File: src/rtl/display_controller.sv
// Six-digit hexadecimal 7-segment driver: captures a 24-bit value, decodes
// each nibble to segments (bit0=a .. bit6=g) and registers all six digits together.
module display_controller #(
  parameter int ACTIVE_LOW = 1
) (
  input  logic        clk,
  input  logic        rst,
  input  logic [23:0] data_to_display,
  output logic [6:0]  hex0,
  output logic [6:0]  hex1,
  output logic [6:0]  hex2,
  output logic [6:0]  hex3,
  output logic [6:0]  hex4,
  output logic [6:0]  hex5
);

  localparam logic [6:0] SEG_OFF = (ACTIVE_LOW != 0) ? 7'h7F : 7'h00;

  logic [23:0] r_data;
  logic [6:0]  w_seg [6];
  logic [6:0]  r_hex [6];

  // Codes are written lit-low; the active-high variant is the bitwise inverse.
  function automatic logic [6:0] seg_decode(input logic [3:0] nib);
    logic [6:0] code;
    case (nib)
      4'h0:    code = 7'h40;
      4'h1:    code = 7'h79;
      4'h2:    code = 7'h24;
      4'h3:    code = 7'h30;
      4'h4:    code = 7'h19;
      4'h5:    code = 7'h12;
      4'h6:    code = 7'h02;
      4'h7:    code = 7'h78;
      4'h8:    code = 7'h00;
      4'h9:    code = 7'h10;
      4'hA:    code = 7'h08;
      4'hB:    code = 7'h03;
      4'hC:    code = 7'h46;
      4'hD:    code = 7'h21;
      4'hE:    code = 7'h06;
      default: code = 7'h0E;
    endcase
    return (ACTIVE_LOW != 0) ? code : ~code;
  endfunction

  always_ff @(posedge clk) begin
    if (rst) r_data <= '0;
    else     r_data <= data_to_display;
  end

  always_comb begin
    for (int unsigned k = 0; k < 6; k++) begin
      w_seg[k] = seg_decode(r_data[4*k +: 4]);
    end
  end

  always_ff @(posedge clk) begin
    for (int unsigned k = 0; k < 6; k++) begin
      if (rst) r_hex[k] <= SEG_OFF;
      else     r_hex[k] <= w_seg[k];
    end
  end

  assign hex0 = r_hex[0];
  assign hex1 = r_hex[1];
  assign hex2 = r_hex[2];
  assign hex3 = r_hex[3];
  assign hex4 = r_hex[4];
  assign hex5 = r_hex[5];

endmodule

File: config.mk
export PLATFORM = ihp-sg13g2
export DESIGN_NAME = display_controller
export DESIGN_NICKNAME = d
export VERILOG_FILES = /design/src/rtl/display_controller.sv
export SDC_FILE = /design/constraint.sdc
export NUM_CORES = 1
export LEC_CHECK = 0
export ABC_AREA = 0
export BUFFER_PORTS_ARGS = -buffer_cell sg13g2_buf_4
export CAP_MARGIN = 30
export CORE_MARGIN = 20
export CORE_UTILIZATION = 60
export DETAILED_ROUTE_END_ITERATION = 16
export PLACE_DENSITY = 0.95
export SLEW_MARGIN = 20
export SYNTH_ARGS = -nofsm -noshare
export SYNTH_HDL_FRONTEND = slang
export SYNTH_SLANG_ARGS = --single-unit
File: constraint.sdc
create_clock -name clk -period 1.7 [get_ports clk]
set_input_delay 0.255 -clock clk [delete_from_list [all_inputs] [get_ports clk]]
set_output_delay 0.255 -clock clk [all_outputs]
set_load 0.01 [all_outputs]
==> impl_metrics.toml, run 1 <==
[floorplanning]
die_w_um = 148.7
dieArea_um2 = 22100
rows = 28
die_h_um = 148.7
coreArea_um2 = 11480
pin_count = 68
tap_cells = 0
start_util_pct = 61.69

[grt]
antenna_found_initial = 0
grt_max_degree = 17
grt_pass1_wl_um = 16880
track_usage_pct = 6.805
first_global_vias = 2756
gr-total-overflow = 0

[synth]
yosysUniqueCellTypes = 29
synth_top_area_share_pct = 58.10
synth_area_um2 = 7083
synth-seq-cells = 84
yosysMostFrequentCell = "dfrbpq_1"
ys_seq_area_share_pct = 58.10
synthTopCellsByCount = "dfrbpq_1, or2_1, a21oi_1, o21ai_1, nor2b_1"
avgSynthCellArea_um2 = 19.14
yosys.area.top_type = "dfrbpq_1"
synthTopCellsByArea = "dfrbpq_1, or2_1, a21oi_1, buf_16, o21ai_1"
synth_ff_type = "dfrbpq_1"
yosysWarnings = 1
synth_cells = 370

[placed_design]
port_buffers = 67
gp_congestion = 0.4866
dpl_worst_slack_ns = 0.6156
dp.final_hpwl_um = 8360
dp_cells = 526

[critical_path]
cp_slowest_cell = "dfrbpq_1"
crit_fanout = 1
crit_start = "r_hex[0][3]"
cp-start-kind = "flop"
cp_top_family = "flip-flops"
crit_chain = "buf_4"
cp.arrival_ns = 0.62
crit_buf_inv = 1
endpoint_kind = "primary output"
r2r-start = "w_seg[13]"
critPathMaxStageDelay_ns = 0.19
crit_type = "reg2out"
required_ns = 1.44

[min_path]
hold_class = "in2reg"
hp-start = "data_to_display[23]"

[detailed_routing]
drc_errors = 0
wirelength_um = 10510
metal2_length_um = 6683
metal3RoutedLength_um = 3390
dr.pass1.iters = 4
drtAntennaViolNets = 0
num_vias = 2946
first_iter_violations = 191
post_drt_wl_per_cell_um = 18.93
wl_metal4_um = 430
vias_per_cell = 5.308

[timing]
maxSlewHeadroom_pct = 92.60
worst_slack_ns = 0.8274
fin_crit_ns = 0.8726
setup_viol = 0
drv_slew = 0
hold_viol = 0
period_share_pct = 51.33
max_freq_mhz = 1146
rsz0062_at_grt = "false"
drv_fanout = 1
worst_slew_pin_slew_ns = 0.1856
setup_tns_ns = 0
clock-skew-final_ns = 0.002750

[clocking]
postCtsSetupRepairBufs = 0
cts_hold_buffers = 0
cts_buffers = 17
cts_sinks = 84
clkTransAtPathRegs_ns = 0.03
clkLatencyLatePin_ns = 0.33
cts_repair_resize_count = 0
cts.htree.levels = 4
ctsRootBufferMaster = "buf_4"
clockBufferDepth = 2
cts_tree = "built"

[power_and_ir_drop]
power.total_uw = 4370
power_density_nw_per_um2 = 494.3
switchingPower_uw = 693.4
pwr-share-clk_pct = 27.7
power_leakage_uw = 0.2278
switching_share_pct = 15.87
ir_drop_v = 0.006010
combPwrFrac_pct = 8.7
seqPwrFrac_pct = 63.7
p_int_uw = 3677

[layout]
layout.cells.non_filler = 555
area_growth_pct = 24.82
drive_gt1_share_pct = 18.20
postLayoutCoreUtil_pct = 77.01
fin_nets = 571
antenna_cells = 0

[status]
violations = "fanout limit"
status = "finished, violations left"

[flow_run]
cap_violations = 0
## registers in the layout, summed over array words and instances, names as in the netlist
| name | count |
|---|---|
| r_hex | 42 |
| w_seg | 42 |
## cell type report
type / count / area [um^2]
Sequential cell: 84 / 4115
Clock buffer: 17 / 391.9
Inverter: 15 / 88.91
Clock inverter: 12 / 65.32
Timing Repair Buffer: 102 / 1227
Multi-Input combinational cell: 241 / 2344
Tie cell: 84 / 609.6
Fill cell: 467 / 2640
## stage by stage
stage,hold WS [ns],instance area (um^2)
2_1_floorplan,0.2665,7686
3_3_place_gp,0.2681,8384
3_5_place_dp,0.2689,8384
4_1_cts,0.08597,8842
5_1_grt,0.07711,8842
6_report,0.09599,8842
## power groups by stage
| stage | logic, uW | clock network (uW) | registers [uW] |
|---|---|---|---|
| floorplan | 233 | 0 | 2810 |
| global placement | 362 | 0 | 2800 |
| detailed placement | 376 | 0 | 2810 |
| CTS | 379 | 1240 | 2780 |
| global route | 419 | 1310 | 2790 |
| finish | 380 | 1210 | 2780 |
## final timing paths
| kind | end | slack [ns] | cells after the start |
|---|---|---|---|
| worst max register to register | r_hex[2][6] | 1.30 | 1 |
| worst max-delay path | hex0[3] | 0.83 | 1 |
| worst min register to register | r_hex[2][13] | 0.28 | 1 |
| worst min-delay path | w_seg[6] | 0.1 | 2 |
## cell usage in the layout (no fill, tap or decap), drive strengths merged
cell type / synthesis / layout
or2: 42 / 42
dfrbpq: 84 / 84
a21oi: 39 / 39
xnor2: 1 / 1
nor3: 3 / 3
mux2: 6 / 6
o21ai: 27 / 27
a22oi: 13 / 13
nand2b: 12 / 12
nand2: 15 / 15
or4: 1 / 1
inv: 15 / 27
nor2b: 29 / 29
and3: 1 / 1
tiehi: 1 / 84
buf: 29 / 119
nand4: 3 / 3
a21o: 1 / 1
nor2: 19 / 19
a221oi: 13 / 13
and2: 6 / 6
nand3: 10 / 10
## kinds of logic after synthesis
| family | Yosys count | synth area share [%] |
|---|---|---|
| multiplexers | 6 | 1.537 |
| XOR/XNOR | 1 | 0.2049 |
| buffers and inverters | 44 | 8.710 |
| AO/OA/AOI/OAI | 93 | 13.29 |
| other | 1 | 0.1025 |
| flip-flops | 84 | 58.10 |
| AND/OR/NAND/NOR | 141 | 18.06 |
## routing by layer
| metal | vias to the layer above | track usage [%] | part of all wire [%] |
|---|---|---|---|
| Metal5 | - | 0 | 0 |
| Metal3 | 102 | 7.781 | 32 |
| Metal1 | 1608 | - | - |
| Metal4 | 0 | 0.02121 | 4.1 |
| Metal2 | 1236 | 21.15 | 64 |
(Power assumes the default switching activity.)
==> run 2, diff against run 1 <==
--- a/config.mk
+++ b/config.mk
@@ -9,9 +9,9 @@
 export BUFFER_PORTS_ARGS = -buffer_cell sg13g2_buf_4
 export CAP_MARGIN = 30
 export CORE_MARGIN = 20
-export CORE_UTILIZATION = 60
+export CORE_UTILIZATION = 51
 export DETAILED_ROUTE_END_ITERATION = 16
-export PLACE_DENSITY = 0.95
+export PLACE_DENSITY = 0.9
 export SLEW_MARGIN = 20
 export SYNTH_ARGS = -nofsm -noshare
 export SYNTH_HDL_FRONTEND = slang
==> constraint.sdc (replaced) <==
create_clock -name clk -period 0.8 [get_ports clk]
set_input_delay 0.12 -clock clk [delete_from_list [all_inputs] [get_ports clk]]
set_output_delay 0.12 -clock clk [all_outputs]
set_load 0.01 [all_outputs]
==> run 2 against run 1 <==
Net effect: the flow still finishes with violations (fanout limit); final area grew 4.7%; sequential power grew 110%; non-clock buffer count grew 24; global-route usage shrank 0.51 points; core utilization shrank 7.6 points; critical endpoint is now w_seg[40]; final cell count grew 4.3%; clock skew grew 0.00067 ns; critical path type is now in2reg; hold slack lost 0.075 ns.
==> impl_metrics.toml, run 2 (synthesized netlist as in run 1, its figures left out) <==
[min_path]
min_path_cells = 3
min_to = "w_seg[23]"
hp-start = "data_to_display[9]"
hold_class = "in2reg"

[layout]
area_growth_pct = 30.69
mostFrequentLayoutCell = "tiehi"
postLayoutCoreUtil_pct = 69.42
n_fill_cell = 620
fin_nets = 595
multi_input_area_um2 = 2351
antenna_cells = 0
drive_gt1_share_pct = 20.73
layout.cells.non_filler = 579
layout_common_cells = "tiehi, dfrbpq_1, buf_4"
regArea_um2 = 4119

[floorplanning]
start_util_pct = 53.12
die_h_um = 157.9
tap_cells = 0
rows = 30
coreArea_um2 = 13340
die_w_um = 157.9
pin_count = 68
dieArea_um2 = 24920

[status]
status = "finished, violations left"
violations = "fanout limit"

[timing]
drv_fanout = 1
rsz0062_at_grt = "false"
fin_crit_ns = 0.7953
setup_viol = 0
clock-skew-final_ns = 0.003423
worst_slew_pin_slew_ns = 0.1890
drv_slew = 0
period_share_pct = 99.41
setup_tns_ns = 0
maxSlewHeadroom_pct = 92.46
max_freq_mhz = 1257
hold_viol = 0

[detailed_routing]
first_iter_violations = 208
num_vias = 2998
vias_per_cell = 5.178
drtAntennaViolNets = 0
drc_errors = 0
wirelength_um = 11110
dr.pass1.iters = 4
post_drt_wl_per_cell_um = 19.19

[grt]
busiest_layer = "Metal2"
antenna_found_initial = 0
grt_util_metal3_pct = 7.321
gr-usage-metal2_pct = 19.31
grt_max_degree = 17
track_usage_pct = 6.295
gr-total-overflow = 0
grt_pass1_wl_um = 17440
first_global_vias = 2795
grt.metal4_usage_pct = 0

[placed_design]
port_buffers = 67
dp_cells = 534
dp.final_hpwl_um = 8489
gp_congestion = 0.4838

[clocking]
clkLatencyLatePin_ns = 0.33
cts_sinks = 84
cts_tree = "built"
cts_buffers = 17
clkTransAtPathRegs_ns = 0.03
clockBufferDepth = 2
cts.htree.levels = 4
ctsRootBufferMaster = "buf_4"

[critical_path]
r2r_slack_ns = 0.40
cp.arrival_ns = 1.00
endpoint_kind = "flop"
rr_endpoint = "r_hex[0][13]"
crit_type = "in2reg"
r2r.worst_path.cells = 1
required_ns = 1.01
crit_fanout = 8
r2r-start = "w_seg[34]"
cp-start-kind = "primary input"

[power_and_ir_drop]
power_density_nw_per_um2 = 1014
power_leakage_uw = 0.3222
power.total_uw = 9386
ir_drop_v = 0.01234

[flow_run]
cap_violations = 0
-- run 2: changes by cell type in the layout (fill, tap and decap cells not counted), sizes merged --
cell,change
dlygate4sd3,+14
buf,+10
-- run 2: metal layers --
metal   routed length, um  vias to the layer above  part of all wire, %
Metal5                  0                        -                    0
Metal4                324                        0                  2.9
Metal3               3712                       81                   33
Metal2               7074                     1268                   64
Metal1                  -                     1649                    -
-- run 2: worst max path at each step --
stage	endpoint	from	depth (start not counted)
floorplan	w_seg[24]	data_to_display[11]	3
global placement	w_seg[35]	data_to_display[1]	5
detailed placement	w_seg[35]	data_to_display[2]	5
CTS	w_seg[35]	data_to_display[1]	6
global route	w_seg[0]	data_to_display[22]	6
finish	w_seg[40]	data_to_display[1]	7
-- run 2: worst max-delay path, cell delays in order --
cell and delay [ns]:
dlygate4sd3_1 0.38, buf_8 0.09, buf_8 0.07, nor2b_2 0.08, buf_1 0.09, nand4_1 0.11, o21ai_1 0.05
-- run 2: power breakdown --
part	internal, uW	switching (uW)	total, uW
clock	1550	1020	2570
sequential	5870	47.0	5910
combinational	470	432	902
-- run 2: timing repair --
action	CTS	global route
hold buffers	14	0
resized for setup	0	8
endpoints found under the setup margin	0	8
endpoints found under the hold margin	13	0
setup buffers	0	2
-- run 2: metrics by stage --
| stage | instance area (um^2) | hold slack, ns | setup WS [ns] |
|---|---|---|---|
| 5_1_grt | 9257 | 0.001806 | 0.0001703 |
| 4_1_cts | 9197 | 0.01065 | 0.009690 |
| 3_3_place_gp | 8511 | 0.2670 | 0.07646 |
| 3_5_place_dp | 8511 | 0.2686 | 0.03902 |
| 2_1_floorplan | 7686 | 0.2276 | 0.1421 |
| 6_report | 9257 | 0.02109 | 0.004732 |
-- run 2: area by class of cell --
cell class	count	share of cell area, %
tie	84	6.586
inverter	15	0.9604
sequential	84	44.49
timing repair buffer	126	17.62
clock buffer	17	4.234
clock inverter	12	0.7056
multi-input combinational	241	25.40
==> run 3, diff against run 2 <==
--- a/config.mk
+++ b/config.mk
@@ -7,11 +7,14 @@
 export LEC_CHECK = 0
 export ABC_AREA = 0
 export BUFFER_PORTS_ARGS = -buffer_cell sg13g2_buf_4
-export CAP_MARGIN = 30
+export CAP_MARGIN = 40
+export CELL_PAD_IN_SITES_DETAIL_PLACEMENT = 1
+export CELL_PAD_IN_SITES_GLOBAL_PLACEMENT = 1
 export CORE_MARGIN = 20
-export CORE_UTILIZATION = 51
+export CORE_UTILIZATION = 41
 export DETAILED_ROUTE_END_ITERATION = 16
-export PLACE_DENSITY = 0.9
+export MAX_ROUTING_LAYER = Metal4
+export PLACE_DENSITY = 0.89
 export SLEW_MARGIN = 20
 export SYNTH_ARGS = -nofsm -noshare
 export SYNTH_HDL_FRONTEND = slang
==> run 3 against run 2 <==
Net effect: the run still ends with fanout limit unresolved; core utilization is 15 points lower; flip-flop and latch count unchanged; first-iteration DRC count shrank 32%; routed wire length rose by 11%; via count fell by 1.2%; clock power is 2% higher; combinational power shrank 2%; critical path type unchanged; worst setup slack got worse by 0.00082 ns; power rose by 0.18%; sequential power hardly changed.
==> impl_metrics.toml, run 3 (synthesized netlist as in run 1, its figures left out) <==
[status]
status = "finished, violations left"
violations = "fanout limit"

[timing]
max_freq_mhz = 1256
drv_fanout = 1
drv_slew = 0
clock-skew-final_ns = 0.003223
setup_viol = 0
period_share_pct = 99.51
hold_viol = 0
rsz0062_at_grt = "false"
worst_slew_pin_slew_ns = 0.1831
hold_ws_ns = 0.01548
setup_tns_ns = 0
maxSlewHeadroom_pct = 92.70
fin_crit_ns = 0.7961

[grt]
gr-total-overflow = 0
antenna_found_initial = 0
track_usage_pct = 8.224
first_global_vias = 3114
grt_max_degree = 17
grt_pass1_wl_um = 19760

[power_and_ir_drop]
seqPwrFrac_pct = 62.9
p_int_uw = 7861
switchingPower_uw = 1541
power_leakage_uw = 0.4846
combPwrFrac_pct = 9.4
power_density_nw_per_um2 = 1028
pwr-share-clk_pct = 27.7
switching_share_pct = 16.39
ir_drop_v = 0.01176

[placed_design]
port_buffers = 67
gp_congestion = 0.5952
dp.final_hpwl_um = 9544

[floorplanning]
start_util_pct = 42.06
tap_cells = 0
die_h_um = 171.4
die_w_um = 171.4
coreArea_um2 = 16840
rows = 34
pin_count = 68
dieArea_um2 = 29390

[detailed_routing]
drc_errors = 0
metal2_length_um = 7800
post_drt_wl_per_cell_um = 21.31
first_iter_violations = 142
num_vias = 2961
dr.pass1.iters = 4
vias_per_cell = 5.123
drtAntennaViolNets = 0
wl_metal4_um = 223
wirelength_um = 12320
metal3RoutedLength_um = 4291

[critical_path]
endpoint_kind = "flop"
crit_chain = "dlygate4sd3_1, buf_4, buf_1, a21oi_1, a221oi_1"
required_ns = 0.98
crit_fanout = 7
critPathMaxStageDelay_ns = 0.37
crit_type = "in2reg"
cp.arrival_ns = 0.97
cp-start-kind = "primary input"
cp_slowest_cell = "dlygate4sd3_1"

[layout]
antenna_cells = 0
layout_common_cells = "dfrbpq_1, tiehi, buf_4"
area_growth_pct = 29.18
drive_gt1_share_pct = 18.69
postLayoutCoreUtil_pct = 54.33
fin_nets = 594

[clocking]
cts_tree = "built"
postCtsSetupRepairBufs = 0
clkTransAtPathRegs_ns = 0.03
clkLatencyLatePin_ns = 0.33
ctsRootBufferMaster = "buf_4"
clockBufferDepth = 2
cts.htree.levels = 4
cts_sinks = 84
cts_buffers = 17

[flow_run]
cap_violations = 0

[min_path]
hold_class = "in2reg"
-- run 3: cell types whose count changed in the layout (fill, tap and decap cells not counted), sizes merged --
| cell | before | now |
|---|---|---|
| dlygate4sd3 | 14 | 12 |
| buf | 129 | 130 |
-- run 3: area by class of cell --
class | count | area, um^2
timing repair buffer | 125 | 1535
tie | 84 | 609.6
sequential | 84 | 4115
clock inverter | 12 | 65.32
multi-input combinational | 241 | 2344
inverter | 15 | 88.91
clock buffer | 17 | 391.9
fill | 1111 | 7691
-- run 3: final timing paths --
path                  startpoint     endpoint  slack [ns]  cells after the start
max          data_to_display[23]     w_seg[1]       0.004                      5
min          data_to_display[14]    w_seg[16]        0.02                      3
max reg2reg            w_seg[23]  r_hex[1][2]        0.40                      1
min reg2reg            w_seg[29]  r_hex[0][8]        0.28                      1
-- run 3: power by group through the flow --
stage               combinational [uW]  clock, uW  sequential (uW)
CTS                                884       2730             5910
global placement                   807          0             5960
finish                             884       2610             5910
floorplan                          496          0             5980
global route                       977       2880             5920
detailed placement                 843          0             5960
-- run 3: layer usage --
layer	vias up	track usage [%]	part of all wire (%)
Metal5	-	-	0
Metal4	0	0	1.8
Metal3	55	7.411	35
Metal2	1254	17.51	63
Metal1	1652	-	-
-- run 3: stage by stage --
step | cells | worst slack (ns) | power [uW] | instance area [um^2]
after floorplan | 453 | 0.1421 | 6475 | 7686
after global placement | 537 | 0.06741 | 6762 | 8495
after detailed placement | 537 | 0.01284 | 6805 | 8495
after CTS | 578 | 0.02773 | 9521 | 9148
after global routing | 578 | 0.004660 | 9781 | 9150
final | 578 | 0.003915 | 9403 | 9150
-- run 3: timing repair --
item | in CTS | in global routing
gates resized for setup | 0 | 1
endpoints found under the setup margin | 0 | 2
endpoints found under the hold margin | 14 | 0
hold buffers | 12 | 0
-- run 3: critical path, delay by kind of cell --
kind | cells | cell delay [ns]
buffers and inverters | 3 | 0.61
AO/OA/AOI/OAI | 2 | 0.25
